File: src/rtl/uart_tx_arbiter_pkg.sv
// Shared definitions for the UART transmit arbiter: FSM encoding, byte width
// and the round-robin pointer helper.
package uart_tx_arbiter_pkg;

  localparam int BYTE_W = 8;

  typedef enum logic [1:0] {
    ST_IDLE      = 2'b00,
    ST_LAUNCH    = 2'b01,
    ST_WAIT_BUSY = 2'b10,
    ST_WAIT_DONE = 2'b11
  } arb_state_t;

  // Index that follows idx in a ring of n requesters.
  function automatic int rr_next(input int idx, input int n);
    if (idx + 1 >= n) begin
      return 0;
    end else begin
      return idx + 1;
    end
  endfunction

endpackage

File: src/rtl/uart_tx_arbiter_rr.sv
// Combinational round-robin picker: the first requester at or above rr_ptr
// wins, wrapping past N-1 back to 0. Kept generic for reuse on the RX side.
module rr_arbiter_n
  import uart_tx_arbiter_pkg::*;
#(
  parameter int N     = 4,
  parameter int IDX_W = $clog2(N)
) (
  input  logic [N-1:0]     req,
  input  logic [IDX_W-1:0] rr_ptr,
  output logic [N-1:0]     winner_oh,
  output logic [IDX_W-1:0] winner_idx,
  output logic             valid
);

  logic             found_s;
  logic             hit_s;
  logic [IDX_W-1:0] cand_s;

  // Scan the ring starting at rr_ptr and keep the first active request.
  always_comb begin
    winner_oh  = '0;
    winner_idx = '0;
    found_s    = 1'b0;
    hit_s      = 1'b0;
    cand_s     = '0;
    for (int k = 0; k < N; k++) begin
      cand_s             = IDX_W'((int'(rr_ptr) + k) % N);
      hit_s              = !found_s && req[cand_s];
      winner_oh[cand_s]  = winner_oh[cand_s] | hit_s;
      winner_idx         = hit_s ? cand_s : winner_idx;
      found_s            = found_s | hit_s;
    end
  end

  assign valid = found_s;

endmodule

File: src/rtl/uart_tx_arbiter.sv
// Shares one uart_tx among NUM_REQ byte sources. Grants round-robin, launches
// the owner's byte with a one-cycle tx_en, follows tx_busy to the end of the
// stop bit and returns a one-cycle done to the owner.
module uart_tx_arbiter
  import uart_tx_arbiter_pkg::*;
#(
  parameter int NUM_REQ      = 4,
  parameter int BUSY_TIMEOUT = 4
) (
  input  logic                      clk_baud,
  input  logic                      rst_n,
  input  logic [NUM_REQ-1:0]        req,
  input  logic [BYTE_W*NUM_REQ-1:0] req_data,
  output logic [NUM_REQ-1:0]        grant,
  output logic [NUM_REQ-1:0]        done,
  output logic                      tx_en,
  output logic [BYTE_W-1:0]         tx_data,
  input  logic                      tx_busy,
  output logic                      err_tout
);

  localparam int IDX_W = $clog2(NUM_REQ);
  localparam int CNT_W = $clog2(BUSY_TIMEOUT + 1);

  arb_state_t          state_r, state_nxt_s;
  logic [NUM_REQ-1:0]  grant_r, grant_nxt_s;
  logic [NUM_REQ-1:0]  done_r, done_nxt_s;
  logic                tx_en_r, tx_en_nxt_s;
  logic [BYTE_W-1:0]   tx_data_r, tx_data_nxt_s;
  logic                err_r, err_nxt_s;
  logic [CNT_W-1:0]    cnt_r, cnt_nxt_s;
  logic [IDX_W-1:0]    rr_ptr_r, rr_ptr_nxt_s;
  logic [IDX_W-1:0]    owner_r, owner_nxt_s;
  logic [IDX_W-1:0]    ptr_after_owner_s;
  logic [NUM_REQ-1:0]  arb_req_s;
  logic [NUM_REQ-1:0]  win_oh_s;
  logic [IDX_W-1:0]    win_idx_s;
  logic                win_valid_s;

  // The requester that is just being told done still holds req this cycle;
  // keep it out of the arbitration so it is not served twice.
  assign arb_req_s         = req & ~done_r;
  assign ptr_after_owner_s = IDX_W'(rr_next(int'(owner_r), NUM_REQ));

  rr_arbiter_n #(
    .N     (NUM_REQ),
    .IDX_W (IDX_W)
  ) u_rr (
    .req        (arb_req_s),
    .rr_ptr     (rr_ptr_r),
    .winner_oh  (win_oh_s),
    .winner_idx (win_idx_s),
    .valid      (win_valid_s)
  );

  // Next-state and next-output decode for the launch/track sequence.
  always_comb begin
    state_nxt_s   = state_r;
    grant_nxt_s   = grant_r;
    done_nxt_s    = '0;
    tx_en_nxt_s   = 1'b0;
    tx_data_nxt_s = tx_data_r;
    err_nxt_s     = err_r;
    cnt_nxt_s     = cnt_r;
    rr_ptr_nxt_s  = rr_ptr_r;
    owner_nxt_s   = owner_r;
    case (state_r)
      ST_IDLE: begin
        if (win_valid_s && !tx_busy) begin
          state_nxt_s   = ST_LAUNCH;
          grant_nxt_s   = win_oh_s;
          owner_nxt_s   = win_idx_s;
          tx_data_nxt_s = req_data[{win_idx_s, 3'b000} +: BYTE_W];
          tx_en_nxt_s   = 1'b1;
        end else begin
          state_nxt_s   = ST_IDLE;
        end
      end
      ST_LAUNCH: begin
        // Restart the count; it measures cycles since LAUNCH, which is the first.
        state_nxt_s = ST_WAIT_BUSY;
        cnt_nxt_s   = CNT_W'(1);
      end
      ST_WAIT_BUSY: begin
        if (tx_busy) begin
          state_nxt_s = ST_WAIT_DONE;
        end else if (cnt_r + CNT_W'(1) == CNT_W'(BUSY_TIMEOUT)) begin
          state_nxt_s  = ST_IDLE;
          err_nxt_s    = 1'b1;
          done_nxt_s   = grant_r;
          grant_nxt_s  = '0;
          rr_ptr_nxt_s = ptr_after_owner_s;
        end else begin
          cnt_nxt_s    = cnt_r + CNT_W'(1);
        end
      end
      ST_WAIT_DONE: begin
        if (!tx_busy) begin
          state_nxt_s  = ST_IDLE;
          done_nxt_s   = grant_r;
          grant_nxt_s  = '0;
          rr_ptr_nxt_s = ptr_after_owner_s;
        end else begin
          state_nxt_s  = ST_WAIT_DONE;
        end
      end
      default: begin
        state_nxt_s = ST_IDLE;
        grant_nxt_s = '0;
      end
    endcase
  end

  // FSM state register.
  always_ff @(posedge clk_baud) begin
    if (!rst_n) begin
      state_r <= ST_IDLE;
    end else begin
      state_r <= state_nxt_s;
    end
  end

  // Output, ownership, pointer and timeout registers.
  always_ff @(posedge clk_baud) begin
    if (!rst_n) begin
      grant_r   <= '0;
      done_r    <= '0;
      tx_en_r   <= 1'b0;
      tx_data_r <= 8'h00;
      err_r     <= 1'b0;
      cnt_r     <= '0;
      rr_ptr_r  <= '0;
      owner_r   <= '0;
    end else begin
      grant_r   <= grant_nxt_s;
      done_r    <= done_nxt_s;
      tx_en_r   <= tx_en_nxt_s;
      tx_data_r <= tx_data_nxt_s;
      err_r     <= err_nxt_s;
      cnt_r     <= cnt_nxt_s;
      rr_ptr_r  <= rr_ptr_nxt_s;
      owner_r   <= owner_nxt_s;
    end
  end

  assign grant    = grant_r;
  assign done     = done_r;
  assign tx_en    = tx_en_r;
  assign tx_data  = tx_data_r;
  assign err_tout = err_r;

endmodule

File: config.mk
export PLATFORM = ihp-sg13g2
export DESIGN_NAME = uart_tx_arbiter
export DESIGN_NICKNAME = d
export VERILOG_FILES = /design/src/rtl/uart_tx_arbiter_pkg.sv /design/src/rtl/uart_tx_arbiter_rr.sv /design/src/rtl/uart_tx_arbiter.sv
export SDC_FILE = /design/constraint.sdc
export NUM_CORES = 1
export LEC_CHECK = 0
export ABC_AREA = 1
export ABC_CLOCK_PERIOD_IN_PS = 1960
export BUFFER_PORTS_ARGS = -buffer_cell sg13g2_buf_2
export CAP_MARGIN = 20
export CELL_PAD_IN_SITES_DETAIL_PLACEMENT = 1
export CELL_PAD_IN_SITES_GLOBAL_PLACEMENT = 1
export CORE_ASPECT_RATIO = 1.4
export CORE_MARGIN = 24
export CORE_UTILIZATION = 40
export DETAILED_ROUTE_END_ITERATION = 10
export PLACE_DENSITY_LB_ADDON = 0.1
export SYNTH_ARGS = -nofsm -noshare
export SYNTH_HDL_FRONTEND = slang
export SYNTH_SLANG_ARGS = --single-unit
File: constraint.sdc
create_clock -name clk_baud -period 1.96 [get_ports clk_baud]
set_clock_uncertainty 0.2 [all_clocks]
set_input_delay 0.098 -clock clk_baud [delete_from_list [all_inputs] [get_ports clk_baud]]
set_output_delay 0.098 -clock clk_baud [all_outputs]
set_load 0.05 [all_outputs]
# After elaboration in Yosys (flattened, before gate mapping)

Index checks and enable logic that the tools add are counted.

Bits in registers: 27
Latch bits: 0
RAM bits: 0
Bits in read-only memories: 0
Input bits: 39
Output and inout port bits: 18
Word-level logic and storage cells: 121
Memories kept: 0

Add/sub/neg operators: 5
$mul: 0
Div/mod/pow operators: 0
Magnitude comparators: 9
Equal/unequal tests: 10
Shifts and indexed selects: 1
Muxes and demuxes: 54
Bitwise logic cells: 11
Reduce and logical (&&, ||, !) cells: 22

Operator list:

| kind                                                                                | number |
|---|---|
| 32-bit by 6-bit variable part select with 8-bit output                              | 1 |
| 4-bit two-way mux                                                                   | 7 |
| 2-bit two-way mux                                                                   | 11 |
| 1-bit binary-select mux with 2-bit select                                           | 8 |
| 1-bit two-way mux                                                                   | 14 |
| 4-bit bitwise mux                                                                   | 3 |
| 2-bit by 3-bit < comparator with 1-bit output, second input constant                | 4 |
| 4-bit one-hot mux with 3 select lines                                               | 1 |
| 2-bit inequality test, second input constant                                        | 5 |
| 4-bit AND                                                                           | 2 |
| 1-bit demux with 2-bit select                                                       | 4 |
| 2-bit by 1-bit greater-or-equal comparator with 1-bit output, second input constant | 4 |
| 1-bit logical AND                                                                   | 8 |
| 2-bit one-hot mux with 4 select lines                                               | 1 |
| 4-bit one-hot mux with 2 select lines                                               | 1 |
| 1-bit bitwise OR                                                                    | 7 |
| 3-bit two-way mux                                                                   | 2 |
| 3-bit one-hot mux with 2 select lines                                               | 1 |
| 3-bit AND reduction                                                                 | 2 |
| 5-bit AND reduction                                                                 | 1 |
| 2-bit adder, second input constant                                                  | 2 |
| 2-bit equality test, second input constant                                          | 2 |
| 1-bit logical NOT                                                                   | 4 |
| 4-bit inverter                                                                      | 1 |
| other kinds (14)                                                                    | 16 |

# Logic depth before layout (Yosys ltp)

Gate-level depths: netlist (run 1).

Depth after elaboration: 20
Depth in mapped cells: 15
Depth with buffers taken out: 14

# By module

A second synthesis (run 1) with hierarchy kept.

Cells, all modules: 297
Area total of the unflattened synthesis: 3688.7 um^2

By module, submodules not included:

| module          | instances | cells each | area an instance (um^2) |
|---|---|---|---|
| uart_tx_arbiter | 1         | 206        | 2850.4 |
| rr_arbiter_n    | 1         | 91         | 838.3 |

# Worst setup path before layout (run 1)

Ideal clock, no wire load.

Path type: register to register
Start point: reg done_r[1], in the netlist done[1]
End point: reg tx_data_r[7], in the netlist tx_data[7]
Arrival time: 1.319 ns
Required time: 1.635 ns
Path slack: 0.316 ns
Stages on the path, launching flop included: 16
Period minus slack after synthesis: 1.644 ns
Cells stage by stage: dfrbpq_1 inv_1 nand2_1 nand2_1 nand2_1 nand2_1 nor2_2 nand2_2 nand3_1 buf_4 nand2_2 buf_8 nand2_2 nand3_1 nand2_1 a21oi_2

Cells in the longest elaborated chain, start to end: 15
Elaborated cells on any way between the ends: 26

RTL lines:

| what                                                                                                            | RTL line               | RTL |
|---|---|---|
| start: declaration                                                                                              | uart_tx_arbiter.sv:27  | `logic [NUM_REQ-1:0] done_r, done_nxt_s;` |
| start signal: assignment                                                                                        | uart_tx_arbiter.sv:136 | `done_r <= done_nxt_s;` |
| 4-bit inverter (*)                                                                                              | uart_tx_arbiter.sv:42  | `assign arb_req_s = req & ~done_r;` |
| 4-bit AND (*)                                                                                                   | uart_tx_arbiter.sv:42  |  |
| parallel branches: the longest is 13 deep, another holds 32-bit by 6-bit variable part select with 8-bit output | --                     |  |
| end signal: assignment                                                                                          | uart_tx_arbiter.sv:138 | `tx_data_r <= tx_data_nxt_s;` |
| end: declaration                                                                                                | uart_tx_arbiter.sv:29  | `logic [BYTE_W-1:0] tx_data_r, tx_data_nxt_s;` |

Every way passes the cells marked *. The select of a mux whose other input is x is not followed.
A chain may end at the register's enable or synchronous reset.

# Worst setup path in the final report (run 1)

Start point: reg done_r[1], in the netlist done[1]
End point: reg tx_data_r[6], in the netlist tx_data[6]

Same word-level chain as after synthesis.

==> summary.md, run 1 <==
| Metric | Value |
|---|---|
| Worst Path Max Fanout | 8 |
| Max frequency | 568 MHz |
| First-pass GRT wire length | 13,300 um |
| Crit path DAT | 1630 ps |
| CTS tree | built |
| IO Pins | 57 |
| Worst Setup End Kind | register |
| RSZ-0062 raised after global routing | no |
| CTS clk-pin slew, worst paths | 50 ps |
| CTS H-Tree Depth | 2 |
| Antenna diodes | 0 |
| CP cell instances | inv_1 -> nand2_1 -> nand2_1 -> nand2_1 -> nand2_1 -> nor2_2 -> nand2_2 -> nand3_1 -> buf_2 -> buf_1 -> nand3_1 -> nand3_1 -> nand2_1 -> a21oi_1 |
| Max-fanout violation count | 0 |
| Tmin final | 1760 ps |
| Fill count | 614 |
| Routed vias/inst | 5.38 |
| Share of Yosys cell area claimed by the top area cell type | 41.1% |
| Fin worst setup slack | 201 ps |
| Skew-Pair Late Insertion Delay | 190 ps |
| Most common cell on crit path | nand2_1 |
| Post-DP HPWL | ~6900 um |
| Worst hold path type | in -> reg |
| Final period utilization | 89.8% |
| Max incr delay on CP | roughly 200 ps |
| Num CTS Buffers | 5 |
| Initial antenna violation count | 0 |
| Largest net degree at the start of global routing | 9 |
| Slew margin rel. | 87.1% |
| WS Path Type | reg -> reg |
| Vias in the first global route | 2,006 |
| GP Congestion | 0.530 |
| Final hold viol count | 1 |
| Wire length per cell | 24.1 um |
| Mapped Area | 3220 sq um |
| Number of placement rows | 27 |
| Die Span Y | 154 um |
| Synth warn | 1 |
| Status | finished with violations |
| Synth area leaders | dfrbpq_1 (41%), nand3_1 (14%), nand2_1 (12%) |
| Share of layout cells above drive strength 1 | between 20% and 30% |
| Crit start category | register |
| Clock buffer depth | 2 |
| Antenna Nets Post-Route | 0 |
| Area Growth Syn to Fin | 27.9% |
| Synth Register Bits | 27 |
| Initial DRC Count | 108 |
| Core outline area | 7690 sq um |
| # Taps | 0 |
| Die area | 19,100 sq um |
| Syn avg cell area | 13.1 sq um |
| Clock sinks | 27 |
| Count of input and output buffers | 56 |
| Ys flop type | dfrbpq_1 |
| Failing checks | negative hold slack |
| Worst Tran Pin Value | around 320 ps |
| Final Net Count | 390 |
| Mapped Cells | 246 |
| Routed WL | approximately 8400 um |
| Pleak | a little over 200 nW |
| TritonRoute pass-1 iters | 4 |
| Slew Limit Fails | 0 |
| Setup TNS | 0 ps |
| Min Hold Slack | -3.81 ps |
| Post-synthesis sequential area ratio | 41.1% |
| Critical Path RT | about 1800 ps |
| Area of the multi-input gates | 1620 sq um |
| CTS root buf | buf_4 |
| GR Overflow Total | 0 |
| Largest area contributor in the netlist | dfrbpq_1 |
| DRC Markers | 0 |
| Post-synth cell types | 25 |
| Max-Cap Viols | 0 |
| Sequential cell area | 1320 sq um |
| GRT Total Usage | about 6.2% |
| Pre-CTS setup slack | 179 ps |
| Vias | about 1,900 |
| Max IR drop VDD | 2.15 mV |
| Slowest cell on crit path | dfrbpq_1 |
| Final setup fails | 0 |
| Die X | 124 um |
| Initial Util | 41.8% |
| PD cells | about 320 nW/um^2 |
[report_power, final]
group          internal, mW  total, mW  switching [mW]
Combinational         0.102      0.282           0.180
Sequential            0.791      0.808          0.0178
Clock                0.0959      0.210           0.114
Total                 0.988       1.30           0.312
[cell type report]
class                           count  area share (%)
Clock buffer                        5            1.76
Sequential cell                    27            32.2
Timing Repair Buffer               82            18.6
Clock inverter                      1           0.132
Tie cell                           27            4.76
Inverter                           22            3.09
Multi-Input combinational cell    186            39.4
[critical path: cells and delay by family, from the launching register on]
family	cells	cell delay, ps
AO/OA/AOI/OAI	1	70
buffers and inverters	3	330
flip-flops	1	200
AND/OR/NAND/NOR	10	840
[synthesized netlist by cell type (2+ instances only)]
cell,n
nand2b_1,2
nor2_2,2
buf_8,3
o21ai_1,16
a21oi_1,22
dfrbpq_1,27
inv_1,20
buf_2,4
nor3_1,9
nor2_1,12
nand2_1,51
nand2_2,13
buf_1,2
nor2b_1,2
nand3_1,51
[flip-flops by register name (all words and copies together) (netlist names)]
signal	count
tx_en	1
tx_data	8
grant	4
rr_ptr_r	2
err_tout	1
owner_r	2
done	4
state_r	2
cnt_r	3
[timing repair]
item	4_1_cts	5_1_grt
setup endpoints to repair	0	6
hold buffers	7	0
hold endpoints to repair	16	0
setup buffers	0	1
resized for setup	0	1
[cells by family after synthesis]
group                  Yosys count  share of synthesized area [%]
flip-flops                      27                           41.1
AND/OR/NAND/NOR                144                           38.0
buffers and inverters           32                           8.18
AO/OA/AOI/OAI                   40                           11.6
other                            1                          0.226
XOR/XNOR                         2                          0.903
[through the flow]
step                utilization, %  area, sq um  std cells  hold slack (ps)  power [mW]
floorplan                        -         3400        272            -14.9       0.998
global placement              50.9         3910        336             64.1        1.08
detailed placement            50.9         3910        336             76.4        1.09
CTS                           53.4         4100        349            0.161        1.31
global route                  53.5         4110        350             8.14        1.36
finish                        53.5         4110        350            -3.81        1.30
[per-layer routing]
metal   vias up  part of all wire [%]  track usage [%]  wire length (um)
Metal5        -                 0.048                0                 4
Metal4        3                   1.1            0.244                93
Metal3       19                    34             7.44              2900
Metal2      842                    64             18.4              5430
Metal1     1018                     -                -                 -
[cell usage in the layout (no fill, tap or decap), types with 2 or more instances in the layout]
cell	netlist	layout
nand2_2	13	13
a21oi_1	22	22
nand2b_1	2	2
nor2_2	2	2
o21ai_1	16	16
buf_4	1	5
nand2_1	51	51
buf_1	2	16
nor2b_1	2	2
nand3_1	51	51
nor2_1	12	12
tiehi	1	27
inv_1	20	21
buf_2	4	59
dlygate4sd3_1	0	7
dfrbpq_1	27	26
nor3_1	9	9
[path summary, 6_finish.rpt]
| kind | from | endpoint | slack (ps) | cells after the start |
|---|---|---|---|---|
| setup / recovery | done[1] | tx_data[6] | 200 | 14 |
| hold / removal | req_data[20] | tx_data[4] | -4 | 5 |
| setup reg to reg | done[1] | tx_data[6] | 200 | 14 |
| hold reg to reg | cnt_r[2] | cnt_r[2] | 90 | 2 |
Note: power is estimated with default switching activity, not from simulation.
==> run 2, diff against run 1 <==
CORE_UTILIZATION = 41   (was 40)
SYNTH_HIERARCHICAL = 1   (was unset)
==> summary.md, run 2 <==
| Metric | Value |
|---|---|
| Post-synth cell types | 25 |
| Initial DRC Count | ~110 |
| Share of Yosys cell area claimed by the top area cell type | 35.9% |
| Antenna Nets Post-Route | 0 |
| Final setup fails | 0 |
| Slew Limit Fails | 0 |
| Max FFs per register | 8 |
| Core outline area | between 8000 and 9000 sq um |
| Status | finished clean |
| Initial antenna violation count | 0 |
| Max-fanout violation count | 0 |
| Max frequency | 560 MHz |
| Setup TNS | 0 ps |
| Hold EP | tx_data[6] |
| Area of the multi-input gates | about 1900 sq um |
| Worst hold path type | in -> reg |
| # Taps | 0 |
| GRT Total Usage | 5.98% |
| Syn avg cell area | 12.4 sq um |
| TritonRoute pass-1 iters | 4 |
| Compound-Gate Fraction of Synth Area | about a tenth |
| RSZ-0062 raised after global routing | no |
| Commonest cells post-synth | nand2_1 (67), nor2_1 (30), inv_1 (29) |
| CTS clk-pin slew, worst paths | 50 ps |
| Power Total | between 1 and 1.5 mW |
| Multiplexer area fraction after synthesis | 0% |
| Buf/Inv on CP | 3 |
| Main combinational cell family by area after synthesis | simple AND/OR/NAND/NOR gates |
| Vias in the first global route | approximately 2,100 |
| R2R depth | 14 |
| Initial Util | approximately two fifths |
| Switching Share | 25.7% |
| Slowest cell on crit path | dfrbpq_2 |
| RR Startpoint | rr_ptr_r[0] |
| Share of layout cells above drive strength 1 | a little over a quarter |
| Count of input and output buffers | 56 |
| Max-Cap Viols | 0 |
| Synth warn | 4 |
| Final period utilization | 91.0% |
| Routed WL | 8630 um |
| Flop2flop setup slack | about 180 ps |
| Slew margin rel. | between 80% and 90% |
| Routed vias/inst | approximately 5.0 |
| Sequential cell area | 1320 sq um |
| Largest area contributor in the netlist | dfrbpq_1 |
| Post-Route Utilization | 51.8% |
| Mapped Area | around 3700 sq um |
| CP cell instances | buf_8 -> xnor2_1 -> nand2_1 -> nand2_2 -> nor2_2 -> nor3_1 -> nor2_2 -> inv_2 -> buf_2 -> a21oi_1 -> o21ai_1 -> nand2_1 -> nor2_1 -> nor2_1 |
| Xor/xnor share of the synthesized area | 1.57% |
| Cells on Worst Hold Path | 6 |
| Skew-Pair Late Insertion Delay | 190 ps |
| Final Net Count | 438 |
| First-pass GRT wire length | 13,700 um |
| CTS H-Tree Depth | 2 |
| Worst Tran Pin Value | a little under 300 ps |
| Commonest non-fill, non-tap cell in the layout | nand2_1 |
| GP Congestion | 0.522 |
| Pleak | about 250 nW |
| Sw power | 355 uW |
| Worst Path Max Fanout | 8 |
| WP depth | 14 |
| Hold Startpoint | req_data[6] |
| GR Overflow Total | 0 |
| Tmin final | 1780 ps |
| Crit path DAT | 1660 ps |
| DRC Markers | 0 |
| Simple logic cell fraction of the synthesized area | 39.8% |
| Num CTS Buffers | 5 |
| Internal | 1.03 mW |
| Max IR drop VDD | 3.77 mV |
| Synth Register Bits | 27 |
| Post-synthesis sequential area ratio | 35.9% |
| Cell family with most CP delay | simple AND/OR/NAND/NOR gates |
| Critical Path RT | 1840 ps |
| CTS root buf | buf_4 |
| Wire length per cell | 21.7 um |
| Clock group share of total power | around 16% |
| PD cells | 304 nW/um^2 |
| Worst Setup End Kind | register |
| Fill count | 668 |
| R2R Path End | tx_data[7] |
| Min Hold Slack | 47.6 ps |
| Die Span Y | 160 um |
| Clock buffer depth | 2 |
| Die X | 128 um |
| Area Growth Syn to Fin | 23.4% |
| WS Path Type | reg -> reg |
| Vias | 1,987 |
| Die area | 20,500 sq um |
| Ys flop type | dfrbpq_1 |
| Max incr delay on CP | 240 ps |
| Clock sinks | 27 |
| Antenna diodes | 0 |
| Mapped Cells | about 300 |
| Number of placement rows | 29 |
| Largest net degree at the start of global routing | 9 |
| CTS tree | built |
| Final hold viol count | 0 |
| Seq pwr share | approximately three fifths |
| Logic pwr share | 25.4% |
| Post-DP HPWL | between 7000 and 8000 um |
| Highest-count cells in the layout ignoring fill and taps | nand2_1 (67), buf_2 (60), nor2_1 (29), inv_1 (29), tiehi (27) |
| Most frequent cell after synthesis | nand2_1 |
| Crit start category | register |
| IO Pins | 57 |
| Synth area leaders | dfrbpq_1 (36%), nand2_1 (13%), nor2_1 (5.9%) |
-- run 2: metrics by stage --
stage / instance area [sq um] / worst slack [ps] / std cells
4_1_cts: 4520 / 27.2 / 397
6_report: 4550 / 175 / 398
3_5_place_dp: 4270 / 63.5 / 381
2_1_floorplan: 3880 / 240 / 323
3_3_place_gp: 4270 / 113 / 381
5_1_grt: 4550 / 12.8 / 398
-- run 2: cells by family after synthesis --
logic type | Yosys count
AND/OR/NAND/NOR | 176
buffers and inverters | 49
AO/OA/AOI/OAI | 40
flip-flops | 27
XOR/XNOR | 4
other | 1
-- run 2: power by group through the flow --
stage,Combinational [mW],Sequential (mW),Clock [mW]
finish,0.351,0.818,0.214
global route,0.393,0.819,0.252
CTS,0.350,0.817,0.227
detailed placement,0.335,0.829,0
global placement,0.329,0.827,0
floorplan,0.204,0.875,0
-- run 2: how the worst max path moves through the flow --
stage | slack, ps | endpoint | start
2_1_floorplan | 240 | tx_data[0] | done[1]
3_3_place_gp | 110 | tx_data[7] | rr_ptr_r[0]
3_5_place_dp | 60 | tx_data[4] | rr_ptr_r[1]
4_1_cts | 30 | tx_data[4] | rr_ptr_r[0]
5_1_grt | 10 | tx_data[2] | rr_ptr_r[0]
6_report | 180 | tx_data[7] | rr_ptr_r[0]
-- run 2: per-layer routing --
metal | wire length, um | vias to the layer above | part of all wire [%] | GRT usage (%)
Metal3 | 3210 | 31 | 37 | 7.91
Metal1 | - | 1119 | - | -
Metal5 | 0 | - | 0 | 0
Metal2 | 5210 | 837 | 60 | 16.8
Metal4 | 212 | 0 | 2.5 | 0.155
-- run 2: worst register-to-register path: stages, from the launching register on --
cell	delay, ps
dfrbpq_2	240
buf_8	110
xnor2_1	150
nand2_1	100
nand2_2	60
nor2_2	60
nor3_1	150
nor2_2	100
inv_2	70
buf_2	140
a21oi_1	80
o21ai_1	60
nand2_1	60
nor2_1	60
nor2_1	30
-- run 2: layout make-up --
cell class / instances / share of cell area [%]
Clock buffer: 5 / 1.59
Clock inverter: 1 / 0.120
Inverter: 37 / 5.02
Multi-Input combinational cell: 220 / 42.0
Sequential cell: 27 / 29.1
Tie cell: 27 / 4.31
Timing Repair Buffer: 81 / 17.8
-- run 2: what timing repair did --
action | in CTS | in global routing
setup buffers | 0 | 1
resized for setup | 0 | 10
hold buffers | 10 | 0
endpoints found under the hold margin | 17 | 0
endpoints found under the setup margin | 0 | 8
==> run 3, diff against run 2 <==
CORE_UTILIZATION = 25   (was 41)
CTS_BUF_LIST = sg13g2_buf_4   (was unset)
==> summary.md, run 3 (synthesized netlist as in run 2, its figures left out) <==
| Metric | Value |
|---|---|
| Slew margin rel. | between 90% and 100% |
| Highest-count cells in the layout ignoring fill and taps | nand2_1 (67), buf_2 (63), nor2_1 (30) |
| Post-Route Utilization | 32.4% |
| Max-fanout violation count | 0 |
| CTS root buf | buf_4 |
| IO Pins | 57 |
| Worst Setup SP | rr_ptr_r[0] |
| Critical Path RT | ~1800 ps |
| RR Startpoint | rr_ptr_r[0] |
| Tmin final | ~1800 ps |
| Initial Util | between 20% and 30% |
| Routed vias/inst | 5.00 |
| First-pass GRT wire length | 14,300 um |
| Status | finished clean |
| GP Congestion | 0.543 |
| Internal | 1.04 mW |
| Num CTS Buffers | 5 |
| Slew Limit Fails | 0 |
| # Taps | 0 |
| Sw power | 364 uW |
| Share of layout cells above drive strength 1 | 25.9% |
| Initial DRC Count | 86 |
| Seq pwr share | 58.3% |
| Uppermost layer routed | Metal4 |
| Vias | 2,043 |
| Area Growth Syn to Fin | 25.4% |
| CP cell instances | buf_8 -> inv_8 -> nand2_2 -> nand2_1 -> nand2_1 -> nand2_2 -> nor2_2 -> nor3_1 -> nor2_1 -> buf_2 -> buf_1 -> nand2b_1 -> nand3_1 -> nand2_1 -> nor2_1 -> nor2_1 |
| PD cells | 303 nW/um^2 |
| Die area | 28,900 sq um |
| Fill count | 1,135 |
| Crit path DAT | 1660 ps |
| CP Capture Point | tx_data[0] |
| Slowest cell on crit path | dfrbpq_2 |
| Vias in the first global route | between 2,000 and 2,500 |
| Clock buffer depth | 2 |
| Antenna diodes | 0 |
| Clock group share of total power | 15.6% |
| Setup TNS | 0 ps |
| Max-Cap Viols | 0 |
| Commonest non-fill, non-tap cell in the layout | nand2_1 |
| DRC Markers | 0 |
| Buf/Inv on CP | 4 |
| Flop2flop setup slack | 180 ps |
| RSZ-0062 raised after global routing | no |
| Worst Setup End Kind | register |
| Sequential cell area | around 1300 sq um |
| CTS clk-pin slew, worst paths | around 50 ps |
| Worst Path Max Fanout | 8 |
| Switching Share | 26.0% |
| Max frequency | 562 MHz |
| Die X | 151 um |
| Worst hold path type | in -> reg |
| Final Net Count | approximately 450 |
| Final period utilization | 90.8% |
| Routed WL | 9110 um |
| Number of placement rows | 37 |
| Logic pwr share | 26.1% |
| CTS H-Tree Depth | 2 |
| Worst Tran Pin Value | 210 ps |
| WL Metal2 | 5100 um |
| CTS tree | built |
| Die Span Y | 192 um |
| Largest net degree at the start of global routing | 9 |
| Count of input and output buffers | between 50 and 60 |
| Max incr delay on CP | 240 ps |
| Cell family with most CP delay | simple AND/OR/NAND/NOR gates |
| Initial antenna violation count | 0 |
| WS Path Type | reg -> reg |
| Max IR drop VDD | slightly above 2 mV |
| Pleak | 582 nW |
| Area of the multi-input gates | around 1900 sq um |
| Antenna Nets Post-Route | 0 |
| R2R Path End | tx_data[0] |
| Clock sinks | 27 |
| Core outline area | ~14,000 sq um |
| WL Metal3 | 3890 um |
| Final hold viol count | 0 |
| Wire length per cell | 22.3 um |
| GR Overflow Total | 0 |
| GRT Total Usage | 4.46% |
| Final setup fails | 0 |
| Crit start category | register |
| R2R depth | 16 |
| TritonRoute pass-1 iters | 4 |
| Routed wl Metal4 | 114 um |
| WP depth | 16 |
| Skew-Pair Late Insertion Delay | 200 ps |
| Max FFs per register | 8 |
| Post-DP HPWL | 7530 um |
-- run 3: cell types whose count changed in the layout (fill, tap and decap cells not counted), sizes merged --
cell  before  now
buf       76   87
-- run 3: metrics by stage --
stage          total power [mW]  std cells  cell area [sq um]  hold WS, ps  worst slack, ps
2_1_floorplan              1.08        323               3880         37.5              240
3_3_place_gp               1.17        385               4300         74.6              105
3_5_place_dp               1.17        385               4300         75.5             52.7
4_1_cts                    1.40        401               4540         31.7             33.1
5_1_grt                    1.48        409               4630         49.4             7.43
6_report                   1.40        409               4630         45.2              180
-- run 3: tightest hold or removal path, cell delays in order --
cell,delay [ps]
buf_2,60
nand2b_1,70
nand3_1,40
nand2_1,50
nor2_1,60
nor2_1,30
-- run 3: cell type report --
class,instances,share of cell area (%)
clock buffer,5,1.57
clock inverter,1,0.118
inverter,37,4.94
multi-input combinational,220,41.1
sequential,27,28.6
tie,27,4.24
timing repair buffer,92,19.4
-- run 3: worst min-delay path by stage --
stage	from	to	cells after the start
6_report	req_data[12]	tx_data[4]	6
5_1_grt	req_data[5]	tx_data[5]	6
4_1_cts	req_data[4]	tx_data[4]	6
3_5_place_dp	cnt_r[2]	cnt_r[2]	2
3_3_place_gp	cnt_r[2]	cnt_r[2]	2
2_1_floorplan	tx_busy	state_r[0]	3
-- run 3: layer usage --
metal	global-route usage [%]	up-vias
Metal1	-	1146
Metal2	11.4	880
Metal3	6.88	17
Metal4	0	0
Metal5	0	-
-- run 3: timing repair --
action                                  in CTS  in global routing
endpoints found under the setup margin       0                  8
gates resized for setup                      0                 12
hold endpoints to repair                    12                  0
setup buffers                                0                  8
hold buffers                                10                  0
-- run 3: power by group through the flow --
| stage | clock network, mW | registers (mW) | logic [mW] |
|---|---|---|---|
| finish | 0.219 | 0.817 | 0.365 |
| global route | 0.254 | 0.820 | 0.409 |
| CTS | 0.233 | 0.817 | 0.354 |
| detailed placement | 0 | 0.829 | 0.340 |
| global placement | 0 | 0.828 | 0.339 |
| floorplan | 0 | 0.875 | 0.204 |
